The PDK used here is ASAP7 with modified .lib files: the timing, capacitance and power values were changed, while the .lef, .gds and wire RC files are unchanged. All results below are for the modified .lib, and differ from what the original PDK gives.

==> config.mk <==
export PLATFORM = asap7
export DESIGN_NAME = cust_afu_sq_doorbell_arb_flat
export DESIGN_NICKNAME = d
export VERILOG_FILES = /design/src/rtl/cust_afu_sq_doorbell_arb_if.sv /design/src/rtl/cust_afu_sq_doorbell_arb.sv /design/src/flat_wrapper.sv
export SDC_FILE = /design/constraint.sdc
export NUM_CORES = 1
export LEC_CHECK = 0
export BUFFER_PORTS_ARGS = -buffer_cell BUFx2_ASAP7_75t_R
export CAP_MARGIN = 0
export CORE_UTILIZATION = 50
export CORNER = WC
export DETAILED_ROUTE_END_ITERATION = 7
export PLACE_DENSITY = 0.81
export SYNTH_ARGS = -nofsm -noshare
export SYNTH_HDL_FRONTEND = slang
export SYNTH_SLANG_ARGS = --single-unit
export WC_NLDM_LIB_FILES = /design/modified/asap7sc7p5t_AO_RVT_SS_nldm_211120.lib /design/modified/asap7sc7p5t_INVBUF_RVT_SS_nldm_220122.lib /design/modified/asap7sc7p5t_OA_RVT_SS_nldm_211120.lib /design/modified/asap7sc7p5t_SIMPLE_RVT_SS_nldm_211120.lib /design/modified/asap7sc7p5t_SEQ_RVT_SS_nldm_220123.lib
==> constraint.sdc <==
# times in ps, capacitances in fF
create_clock -name axi4_mm_clk -period 2880 [get_ports axi4_mm_clk]
set_clock_uncertainty 20 [all_clocks]
set_input_delay 288 -clock axi4_mm_clk [delete_from_list [all_inputs] [get_ports axi4_mm_clk]]
set_output_delay 288 -clock axi4_mm_clk [all_outputs]
set_load 1 [all_outputs]
==> src/rtl/cust_afu_sq_doorbell_arb_if.sv <==
// Doorbell stream from the SQ doorbell arbiter to the NVMe submit engine.
// The arbiter drives the master side. The submit engine drives the slave side.
interface cust_afu_sq_doorbell_arb_if #(
   parameter int unsigned CH_W   = 3,
   parameter int unsigned TAIL_W = 6
);
   logic              db_valid;
   logic              db_ready;
   logic [CH_W-1:0]   db_ch;
   logic [TAIL_W-1:0] db_tail;
   logic [TAIL_W-1:0] db_count;

   modport master (output db_valid, db_ch, db_tail, db_count, input db_ready);
   modport slave  (input db_valid, db_ch, db_tail, db_count, output db_ready);
endinterface

==> src/rtl/cust_afu_sq_doorbell_arb.sv <==
// SQ tail change detector, coalescer and round-robin doorbell arbiter (axi4_mm_clk domain).
// Define SQ_DB_STATS_EN to add the per-channel issued-doorbell counters on db_issued_cnt.
module cust_afu_sq_doorbell_arb #(
   parameter int unsigned BE_CH       = 8,
   parameter int unsigned QUEUE_DEPTH = 64
) (
   input  logic                   axi4_mm_clk,
   input  logic                   axi4_mm_rst_n,
   input  logic [BE_CH-1:0][63:0] sq_tail_avmm,
   input  logic                   nvme_end_proc_avmm,
   cust_afu_sq_doorbell_arb_if.master db,
   output logic [BE_CH-1:0]       err_mask
`ifdef SQ_DB_STATS_EN
   ,
   output logic [BE_CH-1:0][31:0] db_issued_cnt
`endif
);
   localparam int unsigned TAIL_W = $clog2(QUEUE_DEPTH);
   localparam int unsigned CH_W   = (BE_CH > 1) ? $clog2(BE_CH) : 1;

   logic [BE_CH-1:0][TAIL_W-1:0] tail_lo_c;
   logic [BE_CH-1:0][TAIL_W-1:0] prev_q;
   logic [BE_CH-1:0][TAIL_W-1:0] last_q, last_d;
   logic [BE_CH-1:0][TAIL_W-1:0] pend_q, pend_d;
   logic [BE_CH-1:0]             pending_q, pending_d;
   logic [BE_CH-1:0]             err_q, err_d;
   logic [CH_W-1:0]              rr_q, rr_d;
   logic                         valid_q, valid_d;
   logic [CH_W-1:0]              ch_q, ch_d;
   logic [TAIL_W-1:0]            tail_q, tail_d;
   logic [TAIL_W-1:0]            count_q, count_d;
   logic                         gnt_vld_c;
   logic [CH_W-1:0]              gnt_ch_c;
   logic                         load_c;

   always_comb begin
      for (int ch = 0; ch < int'(BE_CH); ch++) begin
         tail_lo_c[ch] = sq_tail_avmm[ch][TAIL_W-1:0];
      end
   end

   // Scan downward from the farthest offset so the nearest pending channel at/after rr_q wins.
   always_comb begin
      int unsigned idx;
      idx       = 0;
      gnt_vld_c = 1'b0;
      gnt_ch_c  = '0;
      for (int i = int'(BE_CH) - 1; i >= 0; i--) begin
         idx = 32'(rr_q) + 32'(i);
         if (idx >= BE_CH) idx = idx - BE_CH;
         if (pending_q[idx]) begin
            gnt_vld_c = 1'b1;
            gnt_ch_c  = CH_W'(idx);
         end
      end
   end

   assign load_c = !valid_q || db.db_ready;

   always_comb begin
      logic [TAIL_W-1:0] ref_t;
      logic [TAIL_W:0]   diff;
      valid_d   = valid_q;
      ch_d      = ch_q;
      tail_d    = tail_q;
      count_d   = count_q;
      rr_d      = rr_q;
      pending_d = pending_q;
      pend_d    = pend_q;
      last_d    = last_q;
      err_d     = err_q;
      ref_t     = '0;
      diff      = '0;

      if (load_c) begin
         if (gnt_vld_c) begin
            if (pend_q[gnt_ch_c] >= last_q[gnt_ch_c])
               diff = {1'b0, pend_q[gnt_ch_c]} - {1'b0, last_q[gnt_ch_c]};
            else
               diff = {1'b0, pend_q[gnt_ch_c]} + (TAIL_W+1)'(QUEUE_DEPTH) - {1'b0, last_q[gnt_ch_c]};
            valid_d             = 1'b1;
            ch_d                = gnt_ch_c;
            tail_d              = pend_q[gnt_ch_c];
            count_d             = TAIL_W'(diff);
            pending_d[gnt_ch_c] = 1'b0;
            last_d[gnt_ch_c]    = pend_q[gnt_ch_c];
            rr_d = (gnt_ch_c == CH_W'(BE_CH - 1)) ? '0 : gnt_ch_c + CH_W'(1);
         end else if (db.db_ready) begin
            valid_d = 1'b0;
         end
      end

      // Accept runs after the grant so a same-edge accept re-arms the channel with the newer tail.
      for (int ch = 0; ch < int'(BE_CH); ch++) begin
         ref_t = pending_q[ch] ? pend_q[ch] : last_q[ch];
         if (!nvme_end_proc_avmm && (tail_lo_c[ch] == prev_q[ch])) begin
            if (sq_tail_avmm[ch] >= 64'(QUEUE_DEPTH)) begin
               err_d[ch] = 1'b1;
            end else if (tail_lo_c[ch] != ref_t) begin
               pending_d[ch] = 1'b1;
               pend_d[ch]    = tail_lo_c[ch];
            end
         end
      end

      if (nvme_end_proc_avmm) begin
         pending_d = '0;
         err_d     = '0;
         last_d    = '0;
         valid_d   = 1'b0;
         rr_d      = '0;
      end
   end

   always_ff @(posedge axi4_mm_clk or negedge axi4_mm_rst_n) begin
      if (!axi4_mm_rst_n) begin
         prev_q    <= '0;
         last_q    <= '0;
         pend_q    <= '0;
         pending_q <= '0;
         err_q     <= '0;
         rr_q      <= '0;
         valid_q   <= 1'b0;
         ch_q      <= '0;
         tail_q    <= '0;
         count_q   <= '0;
      end else begin
         prev_q    <= tail_lo_c;
         last_q    <= last_d;
         pend_q    <= pend_d;
         pending_q <= pending_d;
         err_q     <= err_d;
         rr_q      <= rr_d;
         valid_q   <= valid_d;
         ch_q      <= ch_d;
         tail_q    <= tail_d;
         count_q   <= count_d;
      end
   end

   assign db.db_valid = valid_q;
   assign db.db_ch    = ch_q;
   assign db.db_tail  = tail_q;
   assign db.db_count = count_q;
   assign err_mask    = err_q;

`ifdef SQ_DB_STATS_EN
   logic [BE_CH-1:0][31:0] issued_q;

   always_ff @(posedge axi4_mm_clk or negedge axi4_mm_rst_n) begin
      if (!axi4_mm_rst_n) begin
         issued_q <= '0;
      end else if (nvme_end_proc_avmm) begin
         issued_q <= '0;
      end else if (valid_q && db.db_ready) begin
         issued_q[ch_q] <= issued_q[ch_q] + 32'd1;
      end
   end

   assign db_issued_cnt = issued_q;
`endif
endmodule

==> src/flat_wrapper.sv <==
// flat-port wrapper written by rule: the top's interface ports become plain ports
module cust_afu_sq_doorbell_arb_flat 
#(
   parameter int unsigned BE_CH       = 8,
   parameter int unsigned QUEUE_DEPTH = 64
)
  (axi4_mm_clk, axi4_mm_rst_n, sq_tail_avmm, nvme_end_proc_avmm, err_mask, db_db_valid, db_db_ch, db_db_tail, db_db_count, db_db_ready);
  cust_afu_sq_doorbell_arb_if #(.CH_W(3), .TAIL_W(6)) db_i ();
  input  logic axi4_mm_clk;
  input  logic axi4_mm_rst_n;
  input  logic [BE_CH-1:0][63:0] sq_tail_avmm;
  input  logic nvme_end_proc_avmm;
  output logic [BE_CH-1:0] err_mask;
  output wire logic [$bits(db_i.db_valid)-1:0] db_db_valid;
  output wire logic [$bits(db_i.db_ch)-1:0] db_db_ch;
  output wire logic [$bits(db_i.db_tail)-1:0] db_db_tail;
  output wire logic [$bits(db_i.db_count)-1:0] db_db_count;
  input wire logic [$bits(db_i.db_ready)-1:0] db_db_ready;
  assign db_db_valid = db_i.db_valid;
  assign db_db_ch = db_i.db_ch;
  assign db_db_tail = db_i.db_tail;
  assign db_db_count = db_i.db_count;
  assign db_i.db_ready = db_db_ready;
  cust_afu_sq_doorbell_arb #(.BE_CH(BE_CH), .QUEUE_DEPTH(QUEUE_DEPTH)) u_core (.axi4_mm_clk(axi4_mm_clk), .axi4_mm_rst_n(axi4_mm_rst_n), .sq_tail_avmm(sq_tail_avmm), .nvme_end_proc_avmm(nvme_end_proc_avmm), .db(db_i), .err_mask(err_mask));
endmodule
==> asap7_excerpts/config.mk <==
# Excerpt of asap7/config.mk
# A value set with ?= is a default, which the design's own settings replace.
export DONT_USE_CELLS          = *x1p*_ASAP7* *xp*_ASAP7*
export DONT_USE_CELLS          += SDF* ICG*
export IO_PLACER_H             ?= M4
export IO_PLACER_V             ?= M5
export PLACE_DENSITY ?= 0.60
export MIN_ROUTING_LAYER       ?= M2
export MIN_CLK_ROUTING_LAYER   ?= M4
export MAX_ROUTING_LAYER       ?= M7
==> asap7_excerpts/tech.lef <==
# Excerpt of asap7/lef/asap7_tech_1x_201209.lef
LAYER M1
  TYPE ROUTING ;
  DIRECTION VERTICAL ;
  PITCH 0.036 ;
  WIDTH 0.018 ;
END M1
LAYER M2
  TYPE ROUTING ;
  DIRECTION HORIZONTAL ;
  WIDTH 0.018 ;
  PITCH 0.045 0.036 ;
END M2
LAYER M3
  TYPE ROUTING ;
  DIRECTION VERTICAL ;
  PITCH 0.036 ;
  WIDTH 0.018 ;
END M3
LAYER M4
  TYPE ROUTING ;
  DIRECTION HORIZONTAL ;
  PITCH 0.048 ;
  WIDTH 0.024 ;
END M4
LAYER M5
  TYPE ROUTING ;
  DIRECTION VERTICAL ;
  PITCH 0.048 ;
  WIDTH 0.024 ;
END M5
LAYER M6
  TYPE ROUTING ;
  DIRECTION HORIZONTAL ;
  PITCH 0.064 ;
  WIDTH 0.032 ;
END M6
LAYER M7
  TYPE ROUTING ;
  DIRECTION VERTICAL ;
  PITCH 0.064 ;
  WIDTH 0.032 ;
  TYPE ROUTING ;
  DIRECTION VERTICAL ;
END M7
# Excerpt of asap7/lef/asap7sc7p5t_28_R_1x_220121a.lef
SITE asap7sc7p5t
  CLASS CORE ;
  SIZE 0.054 BY 0.270 ;
END asap7sc7p5t
==> asap7_excerpts/setRC.tcl <==
# Excerpt of asap7/setRC.tcl
# kohm/um and fF/um, for estimates until the routed wires are extracted.
set_layer_rc -layer M2 -resistance 4.62311E-02 -capacitance 1.84542E-01
set_layer_rc -layer M3 -resistance 3.63251E-02 -capacitance 1.53955E-01
set_layer_rc -layer M4 -resistance 2.03083E-02 -capacitance 1.89434E-01
set_layer_rc -layer M5 -resistance 1.93005E-02 -capacitance 1.71593E-01
set_layer_rc -layer M6 -resistance 1.18619E-02 -capacitance 1.76146E-01
set_layer_rc -layer M7 -resistance 1.25311E-02 -capacitance 1.47030E-01
set_wire_rc -signal -resistance 3.23151E-02 -capacitance 1.73323E-01
set_wire_rc -clock -resistance 5.13971E-02 -capacitance 1.44549E-01
==> asap7_excerpts/modified/cells.lib <==
/* modified .lib (not the original values) */
/* An excerpt, not the whole library; the values are the modified ones that the flow read. Cells:
   for some kinds of gate, the type with the most total area after synthesis of the first run. It
   also covers part of the worst setup path after layout of the first run. Delay tables are given
   for some arcs of that path, cut to the rows and columns near its slews and loads. Where several
   tables fit an arc's edges, the slowest sets its delay; tables that set no delay on this path are
   left out. The other tables are samples, cut to their first index points. Units and nominal
   conditions, the same in each file, are given once. Other cells, attributes and tables are
   omitted. */
/* /design/modified/asap7sc7p5t_AO_RVT_SS_nldm_211120.lib (modified) */
library (asap7sc7p5t_AO_RVT_SS_nldm_211120) {
  delay_model : table_lookup;
  capacitive_load_unit (1,ff);
  leakage_power_unit : "1pW";
  time_unit : "1ps";
  voltage_unit : "1V";
  nom_voltage : 0.63;
  lu_table_template (delay_template_7x7_x1) {
    variable_1 : input_net_transition;
    variable_2 : total_output_net_capacitance;
  }
  cell (AO21x1_ASAP7_75t_R) {
    area : 0.08748;
    leakage_power () {
      value : 1579.61;
    }
    pin (Y) {
      direction : output;
      function : "(A1 * A2) + (B)";
    }
    pin (A1) {
      direction : input;
      capacitance : 0.380734;
    }
    pin (A2) {
      direction : input;
      capacitance : 0.390906;
    }
    pin (B) {
      direction : input;
      capacitance : 0.391564;
    }
  }
  cell (AOI22x1_ASAP7_75t_R) {
    area : 0.1458;
    pin (Y) {
      direction : output;
      function : "(!A1 * !B1) + (!A1 * !B2) + (!A2 * !B1) + (!A2 * !B2)";
      timing () {
        related_pin : "A1";
        timing_sense : negative_unate;
        timing_type : combinational;
        when : "(A2 * !B1 * B2)";
        cell_fall (delay_template_7x7_x1) {
          index_1 ("40, 80, 160, 320");
          index_2 ("2.88, 5.76, 11.52");
          values ( \
            "53.3014, 76.2778, 120.975", \
            "67.6144, 94.0373, 139.861", \
            "89.2165, 122.063, 175.069", \
            "118.824, 162.266, 228.142" \
          );
        }
      }
    }
    pin (A1) {
      direction : input;
      capacitance : 0.730865;
    }
    pin (A2) {
      direction : input;
      capacitance : 0.830347;
    }
    pin (B1) {
      direction : input;
      capacitance : 0.666835;
    }
    pin (B2) {
      direction : input;
      capacitance : 0.768379;
    }
  }
}
/* /design/modified/asap7sc7p5t_INVBUF_RVT_SS_nldm_220122.lib (modified) */
library (asap7sc7p5t_INVBUF_RVT_SS_nldm_211120) {
  lu_table_template (delay_template_7x7_x1) {
    variable_1 : input_net_transition;
    variable_2 : total_output_net_capacitance;
  }
  cell (BUFx2_ASAP7_75t_R) {
    area : 0.0729;
    leakage_power () {
      value : 2244.22;
    }
    pin (Y) {
      direction : output;
      function : "A";
    }
    pin (A) {
      direction : input;
      capacitance : 0.420395;
    }
  }
  cell (BUFx3_ASAP7_75t_R) {
    area : 0.08748;
    pin (Y) {
      direction : output;
      function : "A";
      timing () {
        related_pin : "A";
        timing_sense : positive_unate;
        timing_type : combinational;
        cell_rise (delay_template_7x7_x1) {
          index_1 ("40, 80");
          index_2 ("23.04, 46.08, 92.16");
          values ( \
            "122.662, 196.71, 344.504", \
            "137.724, 211.749, 359.563" \
          );
        }
      }
    }
    pin (A) {
      direction : input;
      capacitance : 0.487797;
    }
  }
  cell (INVx1_ASAP7_75t_R) {
    area : 0.04374;
    leakage_power () {
      value : 919.305;
    }
    pin (Y) {
      direction : output;
      function : "!A";
      timing () {
        related_pin : "A";
        timing_sense : negative_unate;
        timing_type : combinational;
        cell_fall (delay_template_7x7_x1) {
          index_1 ("40, 80, 160, 320");
          index_2 ("1.44, 2.88");
          values ( \
            "26.5929, 36.0743", \
            "36.448, 49.7514", \
            "49.5729, 67.9044", \
            "67.2349, 92.9914" \
          );
        }
      }
    }
    pin (A) {
      direction : input;
      capacitance : 0.422499;
    }
  }
}
/* /design/modified/asap7sc7p5t_OA_RVT_SS_nldm_211120.lib (modified) */
library (asap7sc7p5t_OA_RVT_SS_nldm_211120) {
  lu_table_template (delay_template_7x7_x1) {
    variable_1 : input_net_transition;
    variable_2 : total_output_net_capacitance;
  }
  cell (OA21x2_ASAP7_75t_R) {
    area : 0.10206;
    leakage_power () {
      value : 3518.91;
    }
    pin (Y) {
      direction : output;
      function : "(A1 * B) + (A2 * B)";
    }
    pin (A1) {
      direction : input;
      capacitance : 0.513005;
    }
    pin (A2) {
      direction : input;
      capacitance : 0.542924;
    }
    pin (B) {
      direction : input;
      capacitance : 0.531608;
    }
  }
  cell (OA222x2_ASAP7_75t_R) {
    area : 0.17496;
    pin (Y) {
      direction : output;
      function : "(A1 * B1 * C1) + (A1 * B1 * C2) + (A1 * B2 * C1) + (A1 * B2 * C2) + (A2 * B1 * C1) + (A2 * B1 * C2) + (A2 * B2 * C1) + (A2 * B2 * C2)";
      timing () {
        related_pin : "A2";
        timing_sense : positive_unate;
        timing_type : combinational;
        when : "(!A1 * !B1 * B2 * !C1 * C2)";
        cell_fall (delay_template_7x7_x1) {
          index_1 ("40, 80, 160");
          index_2 ("1.44, 2.88");
          values ( \
            "55.1332, 61.5459", \
            "64.2072, 70.8114", \
            "77.3769, 84.4172" \
          );
        }
      }
    }
    pin (A1) {
      direction : input;
      capacitance : 0.547698;
    }
    pin (A2) {
      direction : input;
      capacitance : 0.503609;
    }
    pin (B1) {
      direction : input;
      capacitance : 0.502966;
    }
    pin (B2) {
      direction : input;
      capacitance : 0.459645;
    }
    pin (C1) {
      direction : input;
      capacitance : 0.506426;
    }
    pin (C2) {
      direction : input;
      capacitance : 0.476348;
    }
  }
}
/* /design/modified/asap7sc7p5t_SIMPLE_RVT_SS_nldm_211120.lib (modified) */
library (asap7sc7p5t_SIMPLE_RVT_SS_nldm_211120) {
  lu_table_template (delay_template_7x7_x1) {
    variable_1 : input_net_transition;
    variable_2 : total_output_net_capacitance;
  }
  power_lut_template (power_template_7x7_x1) {
    variable_1 : input_transition_time;
    variable_2 : total_output_net_capacitance;
  }
  cell (AND2x2_ASAP7_75t_R) {
    area : 0.08748;
    leakage_power () {
      value : 2461.72;
    }
    pin (Y) {
      direction : output;
      function : "(A * B)";
      timing () {
        related_pin : "A";
        timing_sense : positive_unate;
        timing_type : combinational;
        cell_fall (delay_template_7x7_x1) {
          index_1 ("20, 40, 80");
          index_2 ("1.44, 2.88");
          values ( \
            "36.9977, 42.0344", \
            "44.8501, 49.8679", \
            "57.7066, 62.9733" \
          );
        }
      }
      internal_power () {
        related_pin : "B";
        rise_power (power_template_7x7_x1) {
          index_1 ("5, 10, 20");
          index_2 ("1.44, 2.88, 5.76");
          values ( \
            "0.104136, 0.108674, 0.112703", \
            "0.102862, 0.107099, 0.111239", \
            "0.100199, 0.104123, 0.108032" \
          );
        }
      }
    }
    pin (A) {
      direction : input;
      capacitance : 0.416171;
    }
    pin (B) {
      direction : input;
      capacitance : 0.456061;
    }
  }
  cell (MAJx2_ASAP7_75t_R) {
    area : 0.13122;
    leakage_power () {
      value : 3228.78;
    }
    pin (Y) {
      direction : output;
      function : "(A * B) + (A * C) + (B * C)";
      timing () {
        related_pin : "C";
        timing_sense : positive_unate;
        timing_type : combinational;
        when : "(!A * B)";
        cell_fall (delay_template_7x7_x1) {
          index_1 ("10, 20, 40, 80");
          index_2 ("1.44, 2.88, 5.76");
          values ( \
            "75.399, 85.0556, 100.761", \
            "80.6752, 90.3063, 106.041", \
            "90.1146, 99.7285, 115.412", \
            "105.683, 115.621, 131.569" \
          );
        }
      }
    }
    pin (A) {
      direction : input;
      capacitance : 0.561439;
    }
    pin (B) {
      direction : input;
      capacitance : 1.05669;
    }
    pin (C) {
      direction : input;
      capacitance : 0.891447;
    }
  }
  cell (NAND2x1_ASAP7_75t_R) {
    area : 0.08748;
    leakage_power () {
      value : 1754.23;
    }
    pin (Y) {
      direction : output;
      function : "(!A) + (!B)";
      timing () {
        related_pin : "B";
        timing_sense : negative_unate;
        timing_type : combinational;
        cell_rise (delay_template_7x7_x1) {
          index_1 ("40, 80");
          index_2 ("1.44, 2.88, 5.76");
          values ( \
            "43.4938, 58.0493, 85.5859", \
            "58.1821, 77.8857, 107.721" \
          );
        }
      }
    }
    pin (A) {
      direction : input;
      capacitance : 0.776915;
    }
    pin (B) {
      direction : input;
      capacitance : 0.776533;
    }
  }
  cell (NOR2x1_ASAP7_75t_R) {
    area : 0.08748;
    leakage_power () {
      value : 1690.66;
    }
    pin (Y) {
      direction : output;
      function : "(!A * !B)";
      timing () {
        related_pin : "A";
        timing_sense : negative_unate;
        timing_type : combinational;
        cell_rise (delay_template_7x7_x1) {
          index_1 ("5, 10, 20");
          index_2 ("0.72, 1.44");
          values ( \
            "25.2399, 33.6566", \
            "28.194, 36.6731", \
            "33.308, 41.8505" \
          );
        }
      }
    }
    pin (A) {
      direction : input;
      capacitance : 0.82738;
    }
    pin (B) {
      direction : input;
      capacitance : 0.840976;
    }
  }
  cell (OR3x1_ASAP7_75t_R) {
    area : 0.08748;
    pin (Y) {
      direction : output;
      function : "(A) + (B) + (C)";
      timing () {
        related_pin : "C";
        timing_sense : positive_unate;
        timing_type : combinational;
        cell_fall (delay_template_7x7_x1) {
          index_1 ("20, 40");
          index_2 ("1.44, 2.88");
          values ( \
            "53.8832, 63.2728", \
            "57.6949, 67.0524" \
          );
        }
      }
    }
    pin (A) {
      direction : input;
      capacitance : 0.433851;
    }
    pin (B) {
      direction : input;
      capacitance : 0.403613;
    }
    pin (C) {
      direction : input;
      capacitance : 0.404025;
    }
  }
  cell (OR4x1_ASAP7_75t_R) {
    area : 0.10206;
    leakage_power () {
      value : 1198.22;
    }
    pin (Y) {
      direction : output;
      function : "(A) + (B) + (C) + (D)";
      internal_power () {
        related_pin : "D";
        rise_power (power_template_7x7_x1) {
          index_1 ("5, 10, 20");
          index_2 ("0.72, 1.44, 2.88");
          values ( \
            "0.0556541, 0.0575868, 0.0591693", \
            "0.0544047, 0.0562935, 0.0579765", \
            "0.0520255, 0.053331, 0.0552507" \
          );
        }
      }
    }
    pin (A) {
      direction : input;
      capacitance : 0.437651;
    }
    pin (B) {
      direction : input;
      capacitance : 0.402805;
    }
    pin (C) {
      direction : input;
      capacitance : 0.399624;
    }
    pin (D) {
      direction : input;
      capacitance : 0.414707;
    }
  }
  cell (TIEHIx1_ASAP7_75t_R) {
    area : 0.04374;
    leakage_power () {
      value : 1.9072;
    }
    pin (H) {
      direction : output;
      function : "1";
    }
  }
  cell (XNOR2x2_ASAP7_75t_R) {
    area : 0.16038;
    leakage_power () {
      value : 4788.74;
    }
    pin (Y) {
      direction : output;
      function : "(A * B) + (!A * !B)";
      timing () {
        related_pin : "A";
        timing_sense : negative_unate;
        timing_type : combinational;
        when : "!B";
        cell_rise (delay_template_7x7_x1) {
          index_1 ("20, 40");
          index_2 ("1.44, 2.88, 5.76");
          values ( \
            "71.0456, 78.9187, 93.3813", \
            "77.8713, 85.74, 100.223" \
          );
        }
      }
    }
    pin (A) {
      direction : input;
      capacitance : 0.929257;
    }
    pin (B) {
      direction : input;
      capacitance : 0.884555;
    }
  }
}
/* /design/modified/asap7sc7p5t_SEQ_RVT_SS_nldm_220123.lib (modified) */
library (asap7sc7p5t_SEQ_RVT_SS_nldm_220123) {
  lu_table_template (delay_template_7x7) {
    variable_1 : input_net_transition;
    variable_2 : total_output_net_capacitance;
  }
  power_lut_template (passive_power_template_7x1) {
    variable_1 : input_transition_time;
  }
  cell (DFFASRHQNx1_ASAP7_75t_R) {
    area : 0.37908;
    leakage_power () {
      value : 5285.79;
    }
    pin (QN) {
      direction : output;
      function : "IQN";
      timing () {
        related_pin : "CLK";
        timing_sense : non_unate;
        timing_type : rising_edge;
        cell_rise (delay_template_7x7) {
          index_1 ("40, 80");
          index_2 ("0.72, 1.44");
          values ( \
            "160.003, 174.805", \
            "179.84, 194.642" \
          );
        }
      }
    }
    pin (CLK) {
      direction : input;
      capacitance : 0.433982;
      internal_power () {
        when : "(!D * !RESETN * !SETN * !QN)";
        rise_power (passive_power_template_7x1) {
          index_1 ("5, 10");
          values ( \
            "0.203777, 0.202268" \
          );
        }
      }
    }
    pin (D) {
      direction : input;
      capacitance : 0.527811;
    }
    pin (RESETN) {
      direction : input;
      capacitance : 0.704025;
    }
    pin (SETN) {
      direction : input;
      capacitance : 1.02641;
    }
    ff (IQN,IQNN) {
      clear : "!SETN";
      clocked_on : "CLK";
      next_state : "!D";
      preset : "!RESETN";
    }
  }
}
Results with the modified .lib:
* Cells and area after synthesis of the first run, for the excerpt's cell types
Instances and area:
- DFFASRHQNx1 | number 179, area 67.855 sq um
- OR4x1 | number 116, area 11.839 sq um
- AND2x2 | number 114, area 9.973 sq um
- AO21x1 | number 103, area 9.010 sq um
- XNOR2x2 | number 55, area 8.821 sq um
- BUFx2 | number 111, area 8.092 sq um
- OA21x2 | number 78, area 7.961 sq um
- NAND2x1 | number 77, area 6.736 sq um
- INVx1 | number 107, area 4.680 sq um
- OR3x1 | number 53, area 4.636 sq um
- OA222x2 | number 17, area 2.974 sq um
- NOR2x1 | number 16, area 1.400 sq um
- AOI22x1 | number 9, area 1.312 sq um
- MAJx2 | number 4, area 0.525 sq um
- BUFx3 | number 4, area 0.350 sq um
- TIEHIx1 | number 1, area 0.044 sq um
- other types (27) | number 307, area 39.410 sq um
- all cells | number 1351, area 185.618 sq um

* Worst setup path after layout of the first run, arc by arc
Loads are pin plus wire capacitance. Wire resistance can move a delay away from a plain table lookup.
Start of the path: path kind register -> register, clock arrival at the launching flip-flop 191.4 ps
Arc by arc:
- DFFASRHQNx1 | timing arc CLK -> QN, edges rise -> rise, input wire delay 0.0 ps, slew at the input 41.6 ps, fanout 1, load 0.50 fF, arc delay 156.3 ps, arrival at the output 347.7 ps
- BUFx3 | timing arc A -> Y, edges rise -> rise, input wire delay 0.0 ps, slew at the input 46.9 ps, fanout 46, load 30.05 fF, arc delay 143.9 ps, arrival at the output 491.6 ps
- INVx2 | timing arc A -> Y, edges rise -> fall, input wire delay 2.6 ps, slew at the input 237.0 ps, fanout 41, load 24.20 fF, arc delay 160.4 ps, arrival at the output 654.6 ps
- OA211x2 | timing arc C -> Y, edges fall -> fall, input wire delay 3.8 ps, slew at the input 199.0 ps, fanout 3, load 1.50 fF, arc delay 124.5 ps, arrival at the output 783.0 ps
- OR3x1 | timing arc C -> Y, edges fall -> fall, input wire delay 0.1 ps, slew at the input 31.8 ps, fanout 4, load 2.59 fF, arc delay 63.4 ps, arrival at the output 846.5 ps
- AND2x2 | timing arc A -> Y, edges fall -> fall, input wire delay 0.4 ps, slew at the input 41.4 ps, fanout 2, load 0.92 fF, arc delay 43.5 ps, arrival at the output 890.4 ps
- AO222x2 | timing arc B2 -> Y, edges fall -> fall, input wire delay 0.0 ps, slew at the input 13.9 ps, fanout 5, load 4.04 fF, arc delay 137.2 ps, arrival at the output 1027.6 ps
- NAND2x1 | timing arc B -> Y, edges fall -> rise, input wire delay 0.7 ps, slew at the input 71.0 ps, fanout 6, load 3.34 fF, arc delay 78.0 ps, arrival at the output 1106.4 ps
- AOI22x1 | timing arc A1 -> Y, edges rise -> fall, input wire delay 0.1 ps, slew at the input 98.6 ps, fanout 8, load 5.94 fF, arc delay 101.8 ps, arrival at the output 1208.3 ps
- BUFx3 | timing arc A -> Y, edges fall -> fall, input wire delay 0.9 ps, slew at the input 202.8 ps, fanout 12, load 7.88 fF, arc delay 121.0 ps, arrival at the output 1330.2 ps
- OA222x2 | timing arc A2 -> Y, edges fall -> fall, input wire delay 0.5 ps, slew at the input 61.0 ps, fanout 1, load 1.14 fF, arc delay 58.5 ps, arrival at the output 1389.2 ps
- OA221x2 | timing arc B1 -> Y, edges fall -> fall, input wire delay 0.1 ps, slew at the input 23.1 ps, fanout 1, load 0.92 fF, arc delay 52.4 ps, arrival at the output 1441.7 ps
- AOI22x1 | timing arc B1 -> Y, edges fall -> rise, input wire delay 0.1 ps, slew at the input 21.8 ps, fanout 11, load 6.64 fF, arc delay 106.5 ps, arrival at the output 1548.3 ps
- INVx1 | timing arc A -> Y, edges rise -> fall, input wire delay 0.6 ps, slew at the input 202.0 ps, fanout 1, load 1.72 fF, arc delay 58.1 ps, arrival at the output 1607.0 ps
- FAx1 | timing arc A -> CON, edges fall -> rise, input wire delay 0.1 ps, slew at the input 67.4 ps, fanout 1, load 0.51 fF, arc delay 74.2 ps, arrival at the output 1681.3 ps
- INVx1 | timing arc A -> Y, edges rise -> fall, input wire delay 0.0 ps, slew at the input 101.1 ps, fanout 2, load 1.72 fF, arc delay 42.7 ps, arrival at the output 1724.0 ps
- MAJx2 | timing arc A -> Y, edges fall -> fall, input wire delay 0.2 ps, slew at the input 46.9 ps, fanout 1, load 0.96 fF, arc delay 87.7 ps, arrival at the output 1811.9 ps
- MAJx2 | timing arc C -> Y, edges fall -> fall, input wire delay 0.1 ps, slew at the input 34.0 ps, fanout 1, load 1.17 fF, arc delay 85.5 ps, arrival at the output 1897.5 ps
- XNOR2x2 | timing arc A -> Y, edges fall -> rise, input wire delay 0.1 ps, slew at the input 32.3 ps, fanout 1, load 0.57 fF, arc delay 70.5 ps, arrival at the output 1968.1 ps
- OA21x2 | timing arc A2 -> Y, edges rise -> rise, input wire delay 0.0 ps, slew at the input 21.3 ps, fanout 1, load 0.62 fF, arc delay 33.1 ps, arrival at the output 2001.2 ps
End of the path: data arrival time 2001.3 ps, data required time 3002.7 ps, setup slack 1001.4 ps

Results with the modified .lib:
==> reports/results.tsv, run 1 <==
metric	value	unit
worst-endpoint-arrival	2001	ps
ioPinCount	540	
dr.pass1.iters	7	
dpl-instance-area	230	um2
die_area	452	um2
rows	71	
drv_cap	0	
layout-drive-gt1-share	48.7	%
coreArea	369	um2
grt_use_total	13.5	%
crit_required	3003	ps
ant_nets	0	
routed_via_density	7.76	
min_path_type	in2async	
antenna_cells	0	
fmax	532	MHz
portBuffers	539	
fillerInstances	1936	
start_util	50.4	%
syn_inst	1351	
grt_pass1_wl	7970	um
synth_top_area_cell	DFFASRHQNx1	
post-route-cell-area	237	um2
cts_buffers	17	
async_flop_share	100	%
cp-end-kind	register	
synth_flop_cell	DFFASRHQNx1	
clk_pin_slew	42	ps
outcome	finished, final reports clean	
drt_iter0_markers	503	
clock_tree.root_cell	BUFx4	
peakVddDrop	1700	uV
period_share	65.2	%
power	0.419	mW
clockBufferDepth	2	
syn_avg_cell_area	0.137	um2
slew_headroom	12.6	%
wl_m4	792	um
finalSetupTns	0	ps
yosysUniqueCellTypes	43	
place.gp.congestion	0.631	
synth_warnings	1	
area_growth	27.4	%
dr.max_layer_used	M5	
clkLatencyLatePin	194	ps
start_kind	register	
synth_top_area_share	36.6	%
setup_slack	1001	ps
finalHoldViolCount	0	
synth_seq_area_share	36.6	%
leakage	3070	nW
p_per_area	1770	nW/um2
stdcell_count	2139	
routed_wl	5260	um
cts.sinks	179	
worstPathMaxFanout	46	
reg2reg_depth	19	
chipHeight	21.3	um
syn-cell-area	186	um2
criticalPathCategory	reg2reg	
ctsHoldBuffers	0	
hpwl	4240	um
ys_ff_latch	179	
grt_start_max_net_pins	62	
grt-ovfl-total	0	
place_inst	2108	
m2_length	1670	um
rsz0062_at_grt	no	
grt_pass1_vias	15700	
cts_tree	built	
post_cts_resized	0	
fin_crit	1879	ps
synthTopCellsByCount	DFFASRHQNx1, OR4x1, AND2x2	
wl_per_cell	2.46	um
finalSetupViolCount	0	
final_net_count	2502	
htreeDepth	4	
pre_cts_ws	1050	ps
dr_wl_m3	2430	um
yosys-top-cells-area	DFFASRHQNx1, OR4x1, AND2x2	
die_w	21.3	um
synth_most_common_cell	DFFASRHQNx1	
postCtsSetupRepairBufs	0	
vias	16600	
drcViolationCount	0	
tightest_slew	280	ps
timing.final.max_slew_violations	0	
[final cells by class]
class / instances / area [um2] / share of cell area [%]
clock buffers: 20 / 3.99 / 1.69
flip-flops and latches: 179 / 67.9 / 28.7
clock inverters: 11 / 2.96 / 1.25
multi-input cells: 945 / 104 / 44.0
well taps: 142 / 4.14 / 1.75
repair buffers: 556 / 40.9 / 17.3
inverters: 107 / 4.69 / 1.99
tie cells: 179 / 7.83 / 3.31
[placed cells by master, fill, tap and decap left out, types with 38 or more instances in the layout]
cell / Yosys / final
BUFx2: 111 / 538
DFFASRHQNx1: 179 / 179
TIEHIx1: 1 / 179
OR4x1: 116 / 116
AND2x2: 114 / 114
INVx1: 107 / 106
AO21x1: 103 / 103
OA21x2: 78 / 78
NAND2x1: 77 / 77
XNOR2x2: 55 / 55
OR3x1: 53 / 53
XOR2x2: 53 / 53
AO32x1: 52 / 52
OR5x1: 38 / 38
[through the flow]
step | hold slack (ps) | utilization (%)
2_1_floorplan | 114 | -
6_report | 61.2 | 64.2
4_1_cts | 62.8 | 64.2
5_1_grt | 54.9 | 64.2
3_3_place_gp | 121 | 62.3
3_5_place_dp | 122 | 62.3
[final timing paths]
check / startpoint / endpoint / slack, ps
max in group asynchronous: axi4_mm_rst_n / u_core.last_q[11] / 2322
worst min register to register: u_core.err_mask[2] / u_core.err_mask[2] / 121
worst max-delay path: u_core.rr_q[0] / u_core.db.db_count[4] / 1001
worst min-delay path: axi4_mm_rst_n / u_core.prev_q[13] / 61
worst max register to register: u_core.rr_q[0] / u_core.db.db_count[4] / 1001
min in group axi4_mm_clk: sq_tail_avmm[323] / u_core.prev_q[33] / 74
[registers in the layout (all words and copies together), names as in the netlist]
signal,cells
u_core.pend_q,48
u_core.db.db_valid,1
u_core.err_mask,8
u_core.db.db_ch,3
u_core.last_q,48
u_core.db.db_count,6
u_core.prev_q,48
u_core.db.db_tail,6
u_core.pending_q,8
u_core.rr_q,3
[kinds of logic (layout without fill, tap and decap cells)]
logic type | Yosys count | in the layout | synth area share (%)
buffers and inverters | 226 | 694 | 7.34
xor gates and xnor gates | 108 | 108 | 9.33
adders and majority gates | 5 | 5 | 0.393
AOI/OAI and AO/OA | 361 | 361 | 22.3
and+or+nand+nor | 471 | 471 | 24.1
DFF | 179 | 179 | 36.6
other | 1 | 179 | 0.0236
[critical path: stages (launching register included)]
cell	delay (ps)
DFFASRHQNx1	156
BUFx3	144
INVx2	160
OA211x2	125
OR3x1	63
AND2x2	43
AO222x2	137
NAND2x1	78
AOI22x1	102
BUFx3	121
OA222x2	59
OA221x2	52
AOI22x1	106
INVx1	58
FAx1	74
INVx1	43
MAJx2	88
MAJx2	86
XNOR2x2	70
OA21x2	33
[power breakdown]
part,total (mW),internal (mW),switching [mW]
combinational,0.314,0.139,0.172
sequential,0.0630,0.0572,0.00518
clock,0.0417,0.0195,0.0220
[per-layer routing]
metal	track usage [%]	vias up
M1	-	6004
M2	30.5	8567
M3	26.3	1637
M4	4.42	398
M5	5.47	0
M6	0	0
M7	0	-
Note: power is estimated with default switching activity, not from simulation.
==> run 2: changes to the inputs <==
Settings changed: ABC_AREA set to 1.
Clock period 2880 ps to 1775 ps, I/O delays scaled along.
Results with the modified .lib:
==> reports/results.tsv, run 2 <==
metric	value	unit	change
outcome	finished, final reports clean		
period_share	81.7	%	+16 points
crit_required	1887	ps	-1115 ps
worst-path-buf-inv	4		-1
final_cell_mix	BUFx2, INVx1, DFFASRHQNx1, TIEHIx1, AND2x2		
stdcell_count	2331		+9.0%
area_growth	32.2	%	
syn_avg_cell_area	0.131	um2	-4.7%
start_kind	register		
clock_tree.root_cell	BUFx4		
syn_inst	1419		+5.0%
wl_per_cell	2.20	um	-10%
hpwl	4130	um	-2.7%
wl_m4	635	um	-20%
ys_ff_latch	179		unchanged
portBuffers	539		unchanged
syn-cell-area	186	um2	about the same
path_cells	NAND2x1 > NAND2x1 > AND2x2 > OAI21x1 > NAND2x1 > INVx1 > OAI21x1 > NAND2x1 > AOI21x1 > OAI21x1 > NAND2x1 > NAND2x1 > BUFx3 > AND3x1 > OAI22x1 > INVx1 > FAx1 > OAI21x1 > INVx1 > OAI21x1 > AND2x2 > OAI21x1 > OAI21x1		
start_util	50.4	%	about the same
yosys-top-cells-area	DFFASRHQNx1, OAI21x1, XOR2x2		
drcViolationCount	0		unchanged
p_per_area	758	nW/um2	-57%
grt_pass1_vias	16200		+2.8%
fin_crit	1450	ps	-429 ps
ant_nets	0		unchanged
async_flop_share	100	%	unchanged
yosysUniqueCellTypes	36		-16%
critPathMostFrequentCell	OAI21x1		
finalHoldViolCount	0		unchanged
postCtsSetupRepairBufs	0		unchanged
synth_top_area_cell	DFFASRHQNx1		
synth_most_common_cell	INVx1		
cts.sinks	179		unchanged
place_inst	2201		+4.4%
synth_warnings	1		unchanged
synth_flop_cell	DFFASRHQNx1		
clkLatencyLatePin	196	ps	+2 ps
coreArea	369	um2	unchanged
mostFrequentLayoutCell	BUFx2		
finalSetupViolCount	0		unchanged
worst-endpoint-arrival	1562	ps	-439 ps
cts_buffers	17		unchanged
finalSetupTns	0	ps	unchanged
clk_pin_slew	43	ps	about the same
grt_busiest_layer	M2		
synth_top_area_share	36.5	%	about the same
rsz0062_at_grt	no		
criticalPathCategory	reg2reg		
antenna_cells	0		unchanged
peakVddDrop	478	uV	-72%
cpPeakStageDelay	282	ps	+121 ps
utilization	66.6	%	+2.4 points
synth_seq_area_share	36.5	%	about the same
grt_pass1_wl	7890	um	-1.1%
clockBufferDepth	2		unchanged
grt-ovfl-total	0		unchanged
power	0.186	mW	-56%
drv_cap	0		unchanged
min_path_type	in2reg		
reg.largest.list	u_core.last_q: 48 flops, u_core.pend_q: 48 flops, u_core.prev_q: 48 flops		
m4_usage	4.60	%	+0.18 points
routed_via_density	7.05		-9.2%
dr_wl_m3	2510	um	+3.3%
rows	71		unchanged
m2_length	1640	um	-1.8%
tightest_slew	273	ps	-6.76 ps
dr.pass1.iters	4		-3
grt_use_m2	28.3	%	-2.2 points
path_delay_family	simple AND/OR/NAND/NOR gates		
die_w	21.3	um	about the same
timing.final.max_slew_violations	0		unchanged
htreeDepth	4		unchanged
ctsHoldBuffers	75		+75
drt_iter0_markers	364		-28%
chipHeight	21.3	um	about the same
vias	16400		-1.0%
synthTopCellsByCount	INVx1, DFFASRHQNx1, AND2x2		
grt_use_total	13.4	%	-0.17 points
fmax	690	MHz	+30%
cp_slowest_cell	DFFASRHQNx1		
cts_tree	built		
grt_start_max_net_pins	62		unchanged
worstPathMaxFanout	19		-59%
grtUsagem3	27.6	%	+1.3 points
final_net_count	2693		+7.6%
place.gp.congestion	0.637		+0.98%
leakage	3510	nW	+14%
layout-drive-gt1-share	44.0	%	-4.6 points
routed_wl	5140	um	-2.3%
cp-end-kind	register		
die_area	453	um2	about the same
r2r_slack	325	ps	-676 ps
ioPinCount	540		unchanged
slew_headroom	14.7	%	+2.1 points
==> run 2: metal layers <==
metal	up-vias	share of wire, %
M1	6159	-
M2	8515	32
M3	1368	49
M4	394	12
M5	0	6.8
M6	0	0
M7	-	0
==> run 2: layout make-up <==
class | count | area [um2]
clock buffers | 19 | 3.89
multi-input cells | 923 | 100
well taps | 142 | 4.14
repair buffers | 653 | 48.2
flip-flops and latches | 179 | 67.9
fillers | 1896 | 123
inverters | 223 | 9.84
tie cells | 179 | 7.83
clock inverters | 13 | 3.57
==> run 2: metrics by stage <==
| stage | hold WS [ps] | area, um2 | worst slack [ps] |
|---|---|---|---|
| after global placement | 120 | 231 | 370 |
| after CTS | 0.101 | 244 | 348 |
| after floorplan | 106 | 194 | 536 |
| final | 11.3 | 245 | 325 |
| after global routing | 0.342 | 245 | 271 |
| after detailed placement | 123 | 231 | 359 |
==> run 2: power by group <==
group / switching [mW] / total (mW) / internal, mW
clock: 0.0397 / 0.0721 / 0.0323
combinational: 0.0179 / 0.0407 / 0.0200
sequential: 0.00243 / 0.0733 / 0.0703
==> run 2: path summary, 6_finish.rpt <==
| check | startpoint | endpoint | cells after the start |
|---|---|---|---|
| max in group asynchronous | axi4_mm_rst_n | u_core.last_q[44] | 4 |
| min in group asynchronous | axi4_mm_rst_n | u_core.rr_q[2] | 3 |
| setup / recovery | u_core.rr_q[0] | u_core.db.db_count[4] | 23 |
| setup reg to reg | u_core.rr_q[0] | u_core.db.db_count[4] | 23 |
| hold reg to reg | u_core.db.db_valid | u_core.db.db_valid | 1 |
| hold / removal | sq_tail_avmm[325] | u_core.prev_q[35] | 2 |
==> run 2: logic make-up (layout without fill, tap and decap cells) <==
logic type	count (synthesis)	count (layout)	share of synthesized area [%]
AO/OA/AOI/OAI	360	360	21.6
buffers and inverters	316	908	9.55
AND/OR/NAND/NOR	468	468	24.1
adder cells (fa/ha/maj)	1	1	0.110
XOR/XNOR	94	94	8.12
other	1	179	0.0235
flip-flops	179	179	36.5
==> run 3: changes to the inputs <==
Settings changed: ABC_AREA 1 to 0, CORE_UTILIZATION 50 to 47, PLACE_DENSITY 0.81 to 0.8.
Clock period 1775 ps to 1204 ps, I/O delays scaled along.
Results with the modified .lib:
==> reports/results.tsv, run 3 (synthesis results as in run 1) <==
metric	value	unit	change
grt_start_max_net_pins	64		+3.2%
antenna_cells	0		unchanged
ioPinCount	540		unchanged
outcome	complete, but fails checks		
vias	18200		+11%
path_cells	BUFx3 > AND2x2 > AO211x2 > AO21x1 > AO22x2 > AO211x2 > BUFx3 > AOI22x1 > BUFx6f > OA222x2 > OA221x2 > AO221x1 > INVx1 > FAx1 > INVx1 > MAJx2 > MAJx2 > XNOR2x2 > OA21x2		
hpwl	4520	um	+9.5%
htreeDepth	4		unchanged
rsz0062_at_grt	yes		
chipHeight	21.9	um	+2.8%
violations	setup timing		
cts.sinks	179		unchanged
place.gp.congestion	0.664		+4.2%
fmax	669	MHz	-3.1%
min_path_type	in2async		
drcViolationCount	0		unchanged
grt_pass1_wl	8910	um	+13%
ant_nets	0		unchanged
coreArea	391	um2	+6.0%
slew_headroom	32.7	%	+18 points
finalSetupViolCount	65		+65
clockBufferDepth	2		unchanged
worstPathMaxFanout	8		-11
area_growth	43.1	%	
start_kind	register		
cpPeakStageDelay	202	ps	-80 ps
mostFrequentLayoutCell	BUFx2		
cp_slowest_cell	DFFASRHQNx1		
worst-endpoint-arrival	1623	ps	+61 ps
period_share	124	%	+43 points
criticalPathCategory	reg2reg		
tightest_slew	215	ps	-57.5 ps
fin_crit	1495	ps	+45.6 ps
wl_per_cell	2.41	um	+9.3%
grt_pass1_vias	17600		+8.8%
grt_use_total	14.4	%	+1.0 points
clk_pin_slew	42	ps	about the same
clock_tree.root_cell	BUFx4		
dr.pass1.iters	4		unchanged
routed_wl	5920	um	+15%
drt_iter0_markers	484		+33%
crit_required	1332	ps	-556 ps
clkLatencyLatePin	198	ps	+2 ps
cp-end-kind	register		
finalHoldViolCount	0		unchanged
cts_tree	built		
fin_hold_ws	12.9	ps	+1.62 ps
start_util	47.5	%	-2.9 points
die_area	478	um2	+5.7%
reg.largest.list	u_core.last_q: 48 flops, u_core.pend_q: 48 flops, u_core.prev_q: 48 flops		
layout-drive-gt1-share	56.3	%	+12 points
final_cell_mix	BUFx2, DFFASRHQNx1, TIEHIx1		
final_net_count	2815		+4.5%
timing.final.max_slew_violations	0		unchanged
drv_cap	0		unchanged
cts_buffers	17		unchanged
grt-ovfl-total	0		unchanged
die_w	21.9	um	+2.8%
setup_slack	-291	ps	-617 ps
fillerInstances	1828		-3.6%
reg2reg_depth	19		-17%
routed_via_density	7.42		+5.3%
rows	73		+2.8%
portBuffers	539		unchanged
run 3: critical path: cells and delay by family, from the launching register on:
kind / cells / cell delay, ps
AO/OA/AOI/OAI: 9 / 581
XOR/XNOR: 1 / 70
adder cells (fa/ha/maj): 3 / 226
buffers and inverters: 5 / 298
flip-flops: 1 / 202
AND/OR/NAND/NOR: 1 / 46
run 3: area by class of cell:
| class | count | area (um2) | area share (%) |
|---|---|---|---|
| Tie cell | 179 | 7.83 | 2.95 |
| Multi-Input combinational cell | 945 | 105 | 39.5 |
| Inverter | 107 | 4.77 | 1.79 |
| Tap cell | 146 | 4.26 | 1.60 |
| Sequential cell | 179 | 67.9 | 25.5 |
| Clock buffer | 22 | 4.36 | 1.64 |
| Timing Repair Buffer | 869 | 69.6 | 26.2 |
| Clock inverter | 10 | 2.04 | 0.768 |
run 3: timing repair:
| action | in CTS | in global routing |
|---|---|---|
| pin swaps | 36 | 29 |
| hold buffers | 148 | 2 |
| cloned | 2 | 3 |
| endpoints found under the setup margin | 64 | 71 |
| setup buffers | 8 | 17 |
| endpoints found under the hold margin | 169 | 2 |
run 3: worst paths after layout:
path	start	to	slack (ps)
max	u_core.rr_q[1]	u_core.db.db_count[4]	-291
min	axi4_mm_rst_n	u_core.pend_q[42]	13
max reg2reg	u_core.rr_q[1]	u_core.db.db_count[4]	-291
min reg2reg	u_core.err_mask[6]	u_core.err_mask[6]	119
max in group asynchronous	axi4_mm_rst_n	u_core.pend_q[0]	925
min in group axi4_mm_clk	sq_tail_avmm[135]	u_core.pending_q[2]	19
run 3: per-stage QoR:
| step | instance area (um2) | setup slack [ps] | TNS [ps] | utilization, % | std cells |
|---|---|---|---|---|---|
| CTS | 262 | -278 | -7622 | 67.0 | 2436 |
| finish | 266 | -291 | -9902 | 68.0 | 2457 |
| global placement | 243 | -265 | -6589 | 62.1 | 2247 |
| floorplan | 194 | -272 | -2950 | - | 1529 |
| detailed placement | 243 | -275 | -7563 | 62.1 | 2247 |
| global route | 266 | -320 | -11444 | 68.0 | 2457 |
run 3: metal layers:
layer	wire length, um	share of wire (%)	vias to the layer above	global-route usage [%]
M4	941	16	400	5.59
M2	1840	31	9391	31.6
M6	0	0	0	0
M3	2740	46	1817	28.1
M7	0	0	-	0
M5	397	6.7	0	5.80
M1	-	-	6630	-
Power of run 3 is not shown: default switching activity piles up to over one toggle a cycle in this logic, so the estimate is an artifact.
